==> src/rtl/conv_pkg.sv <==
// Shared pixel/window definitions for the 3x3 convolution datapath.
package conv_pkg;

    localparam int unsigned DATA_W = 8;
    localparam int unsigned WIN_W  = 3 * DATA_W;

    // Column slot index inside a packed window row word (slot * DATA_W = LSB)
    localparam int unsigned COL_L = 2;
    localparam int unsigned COL_M = 1;
    localparam int unsigned COL_R = 0;

    // Shift a packed 3-pixel row left by one column and insert a new rightmost pixel
    function automatic logic [WIN_W-1:0] pushCol(input logic [WIN_W-1:0] row,
                                                 input logic [DATA_W-1:0] pix);
        logic [WIN_W-1:0] res;
        res = '0;
        res[COL_L*DATA_W +: DATA_W] = row[COL_M*DATA_W +: DATA_W];
        res[COL_M*DATA_W +: DATA_W] = row[COL_R*DATA_W +: DATA_W];
        res[COL_R*DATA_W +: DATA_W] = pix;
        return res;
    endfunction

endpackage

==> src/rtl/line_delay.sv <==
// Enabled fixed-depth delay line; dout is the sample written DEPTH enabled beats ago.
module line_delay #(
    parameter int unsigned DEPTH = 8,
    parameter int unsigned WIDTH = 8
) (
    input  logic             clk,
    input  logic             en,
    input  logic [WIDTH-1:0] din,
    output logic [WIDTH-1:0] dout
);

    logic [DEPTH-1:0][WIDTH-1:0] taps;

    // Shift on each enabled beat; storage is intentionally never cleared
    always_ff @(posedge clk) begin
        if (en) begin
            taps <= {taps[DEPTH-2:0], din};
        end
    end

    assign dout = taps[DEPTH-1];

endmodule

==> src/rtl/window3x3_linebuf.sv <==
// Raster-stream line buffer producing packed 3x3 windows for filter3x3.
module window3x3_linebuf
    import conv_pkg::*;
#(
    parameter int unsigned DATA_W = conv_pkg::DATA_W,
    parameter int unsigned IMG_W  = 8,
    parameter int unsigned IMG_H  = 8
) (
    input  logic                clk,
    input  logic                rst,
    input  logic                in_valid,
    input  logic [DATA_W-1:0]   in_data,
    output logic [3*DATA_W-1:0] line1,
    output logic [3*DATA_W-1:0] line2,
    output logic [3*DATA_W-1:0] line3,
    output logic                win_valid,
    output logic                frame_done
);

    localparam int unsigned COL_W = $clog2(IMG_W);
    localparam int unsigned ROW_W = $clog2(IMG_H);
    localparam int unsigned ROW3W = 3 * DATA_W;

    logic [COL_W-1:0]  colCnt;
    logic [ROW_W-1:0]  rowCnt;
    logic [DATA_W-1:0] lb0Out;
    logic [DATA_W-1:0] lb1Out;
    logic              lbEn;
    logic              lastCol;
    logic              lastRow;
    logic              inWindow;

    assign lbEn     = in_valid & ~rst;
    assign lastCol  = (colCnt == COL_W'(IMG_W - 1));
    assign lastRow  = (rowCnt == ROW_W'(IMG_H - 1));
    assign inWindow = (colCnt >= COL_W'(2)) && (rowCnt >= ROW_W'(2));

    line_delay #(.DEPTH(IMG_W), .WIDTH(DATA_W)) lb0 (
        .clk  (clk),
        .en   (lbEn),
        .din  (in_data),
        .dout (lb0Out)
    );

    line_delay #(.DEPTH(IMG_W), .WIDTH(DATA_W)) lb1 (
        .clk  (clk),
        .en   (lbEn),
        .din  (lb0Out),
        .dout (lb1Out)
    );

    // Counters, window shift and validity flags, all advanced only on accepted beats
    always_ff @(posedge clk) begin
        if (rst) begin
            colCnt     <= '0;
            rowCnt     <= '0;
            line1      <= '0;
            line2      <= '0;
            line3      <= '0;
            win_valid  <= 1'b0;
            frame_done <= 1'b0;
        end else begin
            win_valid  <= 1'b0;
            frame_done <= 1'b0;
            if (in_valid) begin
                line1      <= ROW3W'({line1[2*DATA_W-1:0], lb1Out});
                line2      <= ROW3W'({line2[2*DATA_W-1:0], lb0Out});
                line3      <= ROW3W'({line3[2*DATA_W-1:0], in_data});
                win_valid  <= inWindow;
                frame_done <= lastCol && lastRow;
                if (lastCol) begin
                    colCnt <= '0;
                    rowCnt <= lastRow ? '0 : rowCnt + ROW_W'(1);
                end else begin
                    colCnt <= colCnt + COL_W'(1);
                end
            end
        end
    end

endmodule

==> config.mk <==
export PLATFORM = asap7
export DESIGN_NAME = window3x3_linebuf
export DESIGN_NICKNAME = d
export VERILOG_FILES = /design/src/rtl/conv_pkg.sv /design/src/rtl/line_delay.sv /design/src/rtl/window3x3_linebuf.sv
export SDC_FILE = /design/constraint.sdc
export NUM_CORES = 1
export LEC_CHECK = 0
export BUFFER_PORTS_ARGS = -buffer_cell BUFx2_ASAP7_75t_R
export CORE_MARGIN = 2
export CORE_UTILIZATION = 40
export CORNER = WC
export DETAILED_ROUTE_END_ITERATION = 8
export SYNTH_ARGS = -nofsm -noshare
export SYNTH_HDL_FRONTEND = slang
export SYNTH_SLANG_ARGS = --single-unit
==> constraint.sdc <==
# times in ps, capacitances in fF
create_clock -name clk -period 340 [get_ports clk]
set_input_delay 17 -clock clk [delete_from_list [all_inputs] [get_ports clk]]
set_output_delay 17 -clock clk [all_outputs]
set_load 5 [all_outputs]
# Word level (Yosys, flattened, before mapping)

Cells that the tools add are included.

Flip-flop bits (word level): 208
Output and inout bits: 74
Word-level logic and storage cells: 38
Bits of input ports: 11

Add/subtract/negate cells: 2
Reductions and logical operators: 4
Magnitude comparators: 2
Muxes and demuxes: 2
Bitwise operators: 3
Equal/unequal tests: 2

Operators with widths:

| operator              | number |
|---|---|
| $add A3 B1 Y3 const B | 2 |
| $eq A3 B3 Y1 const B  | 2 |
| $ge A3 B2 Y1 const B  | 2 |
| $mux W3               | 2 |
| $logic_and A1 B1 Y1   | 2 |
| $not A1 Y1            | 2 |
| $reduce_and A2 Y1     | 1 |
| $reduce_or A2 Y1      | 1 |
| $and A1 B1 Y1         | 1 |

# Depth between registers and ports, before layout

Gate-level depths: netlist of run 1.

Depth in word-level cells: 2
Depth in mapped cells: 6
Depth with buffers taken out: 4

# Hierarchy

From an unflattened synthesis of run 1, not the netlist that was laid out.

Cells, all modules: 959
Area, all modules: 123.638 µm²

Modules (own cells, without submodules):

| module            | instances | area each (µm²) | cells each | sequential area each (µm²) |
|---|---|---|---|---|
| line_delay        | 2         | 36.421          | 270        | 18.662 |
| window3x3_linebuf | 1         | 50.797          | 419        | 23.328 |

# Worst setup path after synthesis of run 1

OpenSTA, ideal clock, no wires.

Path type: register -> register
From: register rowCnt[0]
To: register rowCnt[2]
Slack: 19.2 ps
Buffers on the path: 0
Period minus slack after synthesis: 320.8 ps
Required time: 311.8 ps
Stages on the path, launching flop included: 5
Library setup time: 28.2 ps
Data arrival time: 292.6 ps
Path through: DFFHQNx1 > OR2x2 > OR5x1 > XOR2x2 > AND2x2

Word-level cells in the longest chain between the ends: 2
Elaborated cells on any way between the ends: 3
Classes of those cells: add/sub (1); eq/ne (1); mux (1)

RTL lines:

| item                                          | line                                             | source |
|---|---|---|
| from (decl)                                   | window3x3_linebuf.sv:25                          | `logic [ROW_W-1:0] rowCnt;` |
| from (signal assigned)                        | window3x3_linebuf.sv:73                          | `rowCnt <= lastRow ? '0 : rowCnt + ROW_W'(1);` |
| $add A3 B1 Y3 or $eq A3 B3 Y1 (tied branches) | window3x3_linebuf.sv:73, window3x3_linebuf.sv:35 |  |
| $mux W3 (*)                                   | window3x3_linebuf.sv:73                          |  |

Mark *: on every way between the ends. The rest lies on a longest branch, timed or not.
A chain may end at the register's enable or synchronous reset.

# Worst setup path in the final report of run 1

From: register line3[7]
To: output port line3[7]

RTL lines:

| item                   | line                    | source |
|---|---|---|
| from (decl)            | window3x3_linebuf.sv:15 | `output logic [3*DATA_W-1:0] line3,` |
| from (signal assigned) | window3x3_linebuf.sv:68 | `line3 <= ROW3W'({line3[2*DATA_W-1:0], in_data});` |

No word-level cell between the ends.

==> results.json, run 1 <==
{
  "status": "finished clean",
  "p_per_area_nw_per_um2": 10900,
  "drt_pass1_iterations": 2,
  "skew_ps": 9.51,
  "cp_slowest_cell": "DFFHQNx1",
  "grt_pass1_wl_um": 3070,
  "worstMarginPinSlew_ps": 161,
  "drc": 0,
  "setup_viol": 0,
  "vdd_drop_max_mv": 2.75,
  "io_pins": 85,
  "n_antenna_cell": 0,
  "maxSlewHeadroom_pct": 49.8,
  "grt_overflow": 0,
  "setup_slack_ps": 21.0,
  "clkTransAtPathRegs_ps": 22,
  "rsz0062_at_grt": "false",
  "final_nets": 895,
  "core-area_um2": 291,
  "ys_types": 23,
  "place_ws_ps": 27.9,
  "clkSinkCount": 208,
  "clkLatencyLatePin_ps": 136,
  "ys.flop_type": "DFFHQNx1",
  "cts-root-buf": "BUFx4",
  "syn_to_final_growth_pct": 8.47,
  "cts_inserted_buffers": 25,
  "syn_inst": 845,
  "slew_violations": 0,
  "async_flop_share_pct": 0,
  "first_global_vias": 6148,
  "port-buffer-count": 84,
  "cts-htree-levels": 1,
  "hold_class": "input pin to flop",
  "antenna_left": 0,
  "arrival_ps": 302,
  "post-route-min-period_ps": 319,
  "cp-end-kind": "output pin",
  "drt_iter0_drc": 195,
  "fp.dieH_um": 21.2,
  "synth_top_area_share_pct": 51.4,
  "synth.net_count": 856,
  "synth_area_um2": 118,
  "synth_warnings": 1,
  "vias": 6792,
  "cts_buffer_depth": 3,
  "p_leak_nw": 1470,
  "cts_tree": "built",
  "grt_util_all_layers_pct": 4.96,
  "synth_area_leaders": "DFFHQNx1 51%, AOI21x1 12%, AND3x1 9.1%",
  "gp_congestion": 0.528,
  "cp_cell_sequence": "INVx1 -> BUFx2",
  "cap_violations": 0,
  "yosysTopAreaCell": "DFFHQNx1",
  "initial_utilization_pct": 40.5,
  "syn_avg_cell_area_um2": 0.140,
  "fmax_ghz": 3.13,
  "rows": 63,
  "grt_max_degree": 71,
  "drive_gt1_share_pct": 30.3,
  "tns_ps": 0,
  "post_drt_wl_per_cell_um": 1.82,
  "crit_fanout": 3,
  "hold_violations": 0,
  "required_ps": 323,
  "dieWidth_um": 21.2,
  "yosys_register_bits": 208,
  "crit_type": "flop to output pin",
  "startpoint_type": "flop",
  "cts_resized": 0,
  "critical_path.top_delay_family": "flip-flops",
  "routed_wl_um": 1860,
  "n_fill_cell": 1464,
  "dieArea_um2": 448,
  "ys_seq_area_share_pct": 51.4,
  "finalCritPeriodShare_pct": 93.8,
  "hpwl_um": 1220,
  "routed_via_density": 6.64,
  "crit_buf_inv": 2,
  "critical-path-max-stage-delay_ps": 99
}
layout by cell type (no fill, tap or decap), types with 3 or more instances in the layout:
| cell type | instances |
|---|---|
| BUFx6f | 5 |
| BUFx4 | 3 |
| AO21x1 | 8 |
| INVx1 | 76 |
| OA211x2 | 72 |
| BUFx2 | 144 |
| NAND2x1 | 76 |
| BUFx3 | 3 |
| DFFHQNx1 | 208 |
| BUFx8 | 23 |
| AOI21x1 | 120 |
| BUFx4f | 6 |
| AND3x1 | 123 |
| NOR2x1 | 8 |
| BUFx5 | 5 |
timing repair:
item / in CTS / in global routing
hold endpoints to repair: 46 / 0
hold buffers: 40 / 0
endpoints found under the setup margin: 1 / 3
setup buffers: 1 / 3
metal layers:
layer	track usage (%)	part of all wire, %	wire (µm)	up-vias
M1	-	-	-	2815
M2	12.0	44	810	3688
M3	9.45	47	878	206
M4	1.53	5.6	104	83
M5	1.20	3.4	63	0
M6	0	0	0	0
M7	0	0	0	-
final timing paths:
path	startpoint	endpoint	slack [ps]	depth (start not counted)
worst max-delay path	line3[7]	line3[7]	21	2
worst min-delay path	in_data[6]	line3[6]	12	5
worst max register to register	rowCnt[1]	frame_done	25	5
worst min register to register	lb1.taps[13]	lb1.taps[13]	77	1
state kept, by name, summed over array words and instances, names as in the netlist:
signal and flops:
colCnt 3, frame_done 1, lb0.dout 8, lb0.taps 56
lb1.dout 8, lb1.taps 56, line1 24, line2 24
line3 24, rowCnt 3, win_valid 1
kinds of logic (layout without fill, tap and decap cells):
logic type | Yosys count | after routing | share of synthesized area, %
simple gates | 217 | 217 | 16.2
buf+inv | 216 | 268 | 12.3
flops | 208 | 208 | 51.4
compound gates | 202 | 202 | 19.8
xor+xnor | 2 | 2 | 0.272
worst reg2reg max path: stages (launching register included):
cell	delay (ps)
DFFHQNx1	80
OR2x2	41
OR5x1	86
OR3x1	50
BUFx2	30
INVx1	11
cells in the mapped netlist, types with 4 or more instances:
master / number
BUFx3: 4
BUFx6f: 6
INVx1: 77
AO21x1: 8
BUFx4f: 11
NAND2x1: 76
BUFx2: 117
DFFHQNx1: 208
NOR2x1: 8
OA211x2: 72
AND3x1: 123
AOI21x1: 120
where the power goes:
part	total, W	leakage (nW)	switching, W	internal (W)
logic	0.000196	723	0.000105	0.0000903
clock network	0.000421	101	0.000186	0.000235
registers	0.000777	648	0.0000604	0.000716
cell type report:
cell class / instances / area (µm²) / area share [%]
clock buffers: 40 / 5.64 / 4.41
inverters: 78 / 3.47 / 2.71
multi-input cells: 421 / 42.8 / 33.5
flip-flops and latches: 208 / 60.7 / 47.4
well taps: 126 / 3.67 / 2.87
repair buffers: 150 / 11.7 / 9.12
stage by stage:
step | area [µm²] | hold slack (ps) | utilization [%] | power [W] | instances
global placement | 119 | 58.3 | 40.9 | 0.000984 | 939
finish | 128 | 12.3 | 43.9 | 0.00139 | 1023
global route | 128 | 4.29 | 43.9 | 0.00144 | 1023
floorplan | 118 | 27.8 | - | 0.000967 | 845
CTS | 128 | 6.26 | 43.9 | 0.00141 | 1020
detailed placement | 119 | 58.4 | 40.9 | 0.000986 | 939
(Power assumes the default switching activity.)
==> run 2, diff against run 1 <==
--- a/config.mk
+++ b/config.mk
@@ -6,10 +6,12 @@
 export NUM_CORES = 1
 export LEC_CHECK = 0
 export BUFFER_PORTS_ARGS = -buffer_cell BUFx2_ASAP7_75t_R
-export CORE_MARGIN = 2
+export CELL_PAD_IN_SITES_DETAIL_PLACEMENT = 0
+export CELL_PAD_IN_SITES_GLOBAL_PLACEMENT = 1
 export CORE_UTILIZATION = 40
 export CORNER = WC
 export DETAILED_ROUTE_END_ITERATION = 8
+export PLACE_DENSITY_LB_ADDON = 0.1
 export SYNTH_ARGS = -nofsm -noshare
 export SYNTH_HDL_FRONTEND = slang
 export SYNTH_SLANG_ARGS = --single-unit
==> run 2 against run 1 <==
Utilization increased by 0.45 points. Worst setup slack got worse by 6.6 ps. Count of clock-buffer cells in the layout increased by 7. Global-route usage increased by 1.4 points. Sequential power about the same. Clock skew increased by 1.2 ps. Final area increased by 1.0%. Sequential cell count unchanged. Die area decreased by 18%. Combinational power about the same. Critical path depth increased by 3. First-iteration DRC count increased by 28%.
==> results.json, run 2 (synthesis results as in run 1) <==
{
  "routed_wl_um": 1910,
  "core-area_um2": 291,
  "place_ws_ps": 12.0,
  "dpl_cell_area_um2": 119,
  "hold_violations": 0,
  "clkSinkCount": 208,
  "post_drt_wl_per_cell_um": 1.84,
  "cts-root-buf": "BUFx4",
  "required_ps": 460,
  "skew_ps": 10.7,
  "cts_buffer_depth": 3,
  "startpoint_type": "flop",
  "fmax_ghz": 3.07,
  "arrival_ps": 446,
  "crit_type": "flop to flop",
  "cts_inserted_buffers": 27,
  "clkLatencyLatePin_ps": 139,
  "post-route-min-period_ps": 326,
  "rows": 63,
  "n_fill_cell": 1472,
  "fp.dieH_um": 19.2,
  "hold_class": "input pin to flop",
  "fin_area_um2": 129,
  "io_pins": 85,
  "final_nets": 901,
  "finalCritPeriodShare_pct": 95.8,
  "crit_fanout": 3,
  "maxSlewHeadroom_pct": 41.1,
  "critical_path.top_delay_family": "simple AND/OR/NAND/NOR gates",
  "antenna_left": 0,
  "dieArea_um2": 368,
  "slew_violations": 0,
  "cts_tree": "built",
  "rsz0062_at_grt": "false",
  "clkTransAtPathRegs_ps": 22,
  "worstMarginPinSlew_ps": 188,
  "layout_commonest_cell": "DFFHQNx1",
  "drc": 0,
  "n_antenna_cell": 0,
  "drt_pass1_iterations": 3,
  "syn_to_final_growth_pct": 9.57,
  "reg_top3": "lb0.taps (56), lb1.taps (56)",
  "status": "finished clean",
  "initial_utilization_pct": 40.5,
  "setup_viol": 0,
  "drive_gt1_share_pct": 31.2,
  "routed_via_density": 6.65,
  "port-buffer-count": 84,
  "mostFrequentLayoutCells": "208 x DFFHQNx1, 150 x BUFx2, 123 x AND3x1",
  "p_leak_nw": 1500,
  "cp_slowest_cell": "DFFHQNx1",
  "first_global_vias": 6668,
  "grt_util_all_layers_pct": 6.32,
  "tns_ps": 0,
  "dieWidth_um": 19.2,
  "drt_iter0_drc": 249,
  "cap_violations": 0,
  "cts-htree-levels": 1,
  "postLayoutCoreUtil_pct": 44.4,
  "grt_overflow": 0,
  "grt_max_degree": 97,
  "p_per_area_nw_per_um2": 11100,
  "crit_buf_inv": 2,
  "vdd_drop_max_mv": 3.35,
  "cp_cell_sequence": "OR2x2 -> OR5x1 -> OR3x1 -> INVx1 -> BUFx2",
  "hpwl_um": 1240,
  "gp_congestion": 0.513,
  "critical-path-max-stage-delay_ps": 88,
  "setup_slack_ps": 14.4,
  "grt_pass1_wl_um": 3160,
  "cp-end-kind": "flop",
  "vias": 6878
}
[run 2: changes by cell type in the layout (fill, tap and decap cells not counted), sizes merged]
cell	previous run	this run
BUF	190	201
INV	78	79
[run 2: final cells by class]
cell class / count / area, µm² / area share, %
multi-input combinational: 421 / 42.8 / 33.1
sequential: 208 / 60.7 / 46.9
tap: 126 / 3.67 / 2.84
clock inverter: 1 / 0.102 / 0.0790
clock buffer: 47 / 6.27 / 4.85
inverter: 78 / 3.47 / 2.69
timing repair buffer: 154 / 12.2 / 9.47
[run 2: worst min-delay path: stages]
cell and delay [ps]:
BUFx2 20, BUFx2 23, BUFx2 23, BUFx2 25
OA211x2 35
[run 2: per-layer routing]
layer	vias up	routed length (µm)	global-route usage, %
M3	216	951	13.1
M6	0	0	0
M1	2833	-	-
M4	86	88	1.64
M5	0	82	1.94
M7	-	0	0
M2	3743	786	14.1
[run 2: where the power goes]
group          total (W)  internal [W]  leakage (nW)  switching [W]
clock           0.000456      0.000259           112       0.000196
sequential      0.000777      0.000716           648      0.0000610
combinational   0.000198     0.0000917           736       0.000106
[run 2: worst paths after layout]
check                           slack [ps]  cells past startpoint           end          from
worst max-delay path                    14                      5    frame_done     rowCnt[1]
worst min-delay path                    11                      5      line3[0]    in_data[0]
worst max register to register          14                      5    frame_done     rowCnt[1]
worst min register to register          77                      1  lb1.taps[12]  lb1.taps[12]
[run 2: through the flow]
stage	hold WS (ps)	power (W)	instances
after floorplan	27.8	0.000967	845
after global placement	57.8	0.000985	937
after detailed placement	58.4	0.000988	937
after CTS	0.420	0.00144	1023
after global routing	0.223	0.00148	1035
final	10.6	0.00143	1035
[run 2: what timing repair did]
action	4_1_cts	5_1_grt
hold buffers	38	2
hold endpoints to repair	61	2
setup buffers	0	10
setup endpoints to repair	0	9
gates resized for setup	0	2
==> run 3, diff against run 2 <==
--- a/config.mk
+++ b/config.mk
@@ -12,6 +12,7 @@
 export CORNER = WC
 export DETAILED_ROUTE_END_ITERATION = 8
 export PLACE_DENSITY_LB_ADDON = 0.1
+export SKIP_CTS_REPAIR_TIMING = 1
 export SYNTH_ARGS = -nofsm -noshare
 export SYNTH_HDL_FRONTEND = slang
 export SYNTH_SLANG_ARGS = --single-unit
==> constraint.sdc (replaced) <==
# times in ps, capacitances in fF
create_clock -name clk -period 340 [get_ports clk]
set_input_delay 0 -clock clk [delete_from_list [all_inputs] [get_ports clk]]
set_output_delay 0 -clock clk [all_outputs]
set_load 5 [all_outputs]
==> run 3 against run 2 <==
Count of clock-buffer cells in the layout increased by 1. Final area is 0.30% higher. Clock power increased by 4%. Cell count increased by 0.48%. Fmax up 2.2%. Critical path depth did not move. Critical path type unchanged. Worst setup slack better by 7.1 ps. Largest cell class unchanged. Non-clock buffer count grew 4. Die area stayed put. Sequential power is essentially flat.
==> results.json, run 3 (synthesis results as in run 1) <==
{
  "vias": 6855,
  "grt_overflow": 0,
  "gp_congestion": 0.515,
  "first_global_vias": 6456,
  "status": "finished clean",
  "cts_tree": "built",
  "drive_gt1_share_pct": 31.6,
  "finalPower_w": 0.00145,
  "skew_ps": 12.2,
  "crit_fanout": 3,
  "cts_buffer_depth": 3,
  "post_drt_wl_per_cell_um": 1.81,
  "finalCritPeriodShare_pct": 93.7,
  "reg2reg_to": "frame_done",
  "maxSlewHeadroom_pct": 45.2,
  "grt_pass1_wl_um": 3020,
  "startpoint_type": "flop",
  "dieArea_um2": 368,
  "vdd_drop_max_mv": 3.10,
  "critical-path-max-stage-delay_ps": 87,
  "grt_max_degree": 95,
  "cts-htree-levels": 1,
  "hpwl_um": 1180,
  "hold_violations": 0,
  "reg2reg_from": "rowCnt[0]",
  "tns_ps": 0,
  "reg_top3": "lb0.taps (56), lb1.taps (56)",
  "arrival_ps": 440,
  "cts_inserted_buffers": 27,
  "hold_class": "input pin to flop",
  "worstMarginPinSlew_ps": 175,
  "drt_pass1_iterations": 4,
  "fin_cells": 1040,
  "crit_type": "flop to flop",
  "cp-endpoint": "frame_done",
  "cp-end-kind": "flop",
  "antenna_left": 0,
  "port-buffer-count": 84,
  "p_per_area_nw_per_um2": 11200,
  "syn_to_final_growth_pct": 9.90,
  "layout_commonest_cell": "DFFHQNx1",
  "routed_via_density": 6.59,
  "drt_iter0_drc": 226,
  "initial_utilization_pct": 40.5,
  "core-area_um2": 291,
  "fp.dieH_um": 19.2,
  "p_leak_nw": 1500,
  "n_fill_cell": 1492,
  "place_inst": 934,
  "clkLatencyLatePin_ps": 143,
  "fmax_ghz": 3.14,
  "io_pins": 85,
  "rows": 63,
  "post-route-min-period_ps": 319,
  "cap_violations": 0,
  "setup_viol": 0,
  "n_antenna_cell": 0,
  "routed_wl_um": 1880,
  "drc": 0,
  "register_area_um2": 60.7,
  "multiInputGateArea_um2": 42.8,
  "crit_start": "rowCnt[0]",
  "grt_util_all_layers_pct": 6.08,
  "clkTransAtPathRegs_ps": 23,
  "slew_violations": 0,
  "r2r_slack_ps": 21,
  "cp_cell_sequence": "OR2x2 -> OR5x1 -> OR3x1 -> BUFx2 -> INVx1",
  "reg2regPathDepth": 5,
  "rsz0062_at_grt": "false",
  "final_nets": 905,
  "dieWidth_um": 19.2,
  "clkSinkCount": 208,
  "required_ps": 462,
  "mostFrequentLayoutCells": "208 x DFFHQNx1, 157 x BUFx2, 123 x AND3x1",
  "cp_slowest_cell": "OR5x1",
  "cts-root-buf": "BUFx4"
}
run 3: changes by cell type in the layout (fill, tap and decap cells not counted), sizes merged:
cell / delta
BUF: +5
run 3: critical path: cells and delay by family, from the launching register on:
| family | cells | cell delay [ps] |
|---|---|---|
| flops | 1 | 80 |
| simple gates | 3 | 177 |
| buf+inv | 2 | 41 |
run 3: how the worst min path moves through the flow:
stage | from | endpoint | slack [ps] | depth (start not counted)
after floorplan | rst | frame_done | 11 | 2
after global placement | in_data[6] | lb0.taps[6] | 42 | 2
after detailed placement | in_data[7] | lb0.taps[7] | 42 | 2
after CTS | in_data[7] | lb0.taps[7] | -114 | 2
after global routing | in_valid | win_valid | 2 | 6
final | in_valid | win_valid | 7 | 6
run 3: power by group:
part / switching (W) / leakage, nW / total, W / internal, W
Sequential: 0.0000614 / 648 / 0.000778 / 0.000716
Combinational: 0.000105 / 736 / 0.000197 / 0.0000912
Clock: 0.000197 / 118 / 0.000472 / 0.000274
Total: 0.000363 / 1500 / 0.00145 / 0.00108
run 3: cell type report:
class                           count  share of cell area (%)
Sequential cell                   208                    46.8
Clock inverter                      1                  0.0562
Clock buffer                       48                    5.10
Tap cell                          126                    2.83
Timing Repair Buffer              158                    9.50
Inverter                           78                    2.68
Multi-Input combinational cell    421                    33.0
run 3: metal layers:
| metal | vias up | track usage (%) | wire, µm |
|---|---|---|---|
| M3 | 226 | 12.2 | 935 |
| M1 | 2842 | - | - |
| M2 | 3691 | 13.6 | 761 |
| M7 | - | 0 | 0 |
| M5 | 0 | 1.95 | 73 |
| M6 | 0 | 0 | 0 |
| M4 | 96 | 1.90 | 109 |
run 3: through the flow:
| step | hold WS, ps | cell area [µm²] | setup slack, ps | utilization (%) |
|---|---|---|---|---|
| CTS | -114 | 125 | 13.7 | 43.1 |
| finish | 7.07 | 130 | 21.4 | 44.5 |
| global placement | 42.0 | 119 | 27.9 | 40.8 |
| global route | 1.63 | 130 | 2.02 | 44.5 |
| floorplan | 10.8 | 118 | 19.2 | - |
| detailed placement | 41.8 | 119 | 25.1 | 40.8 |
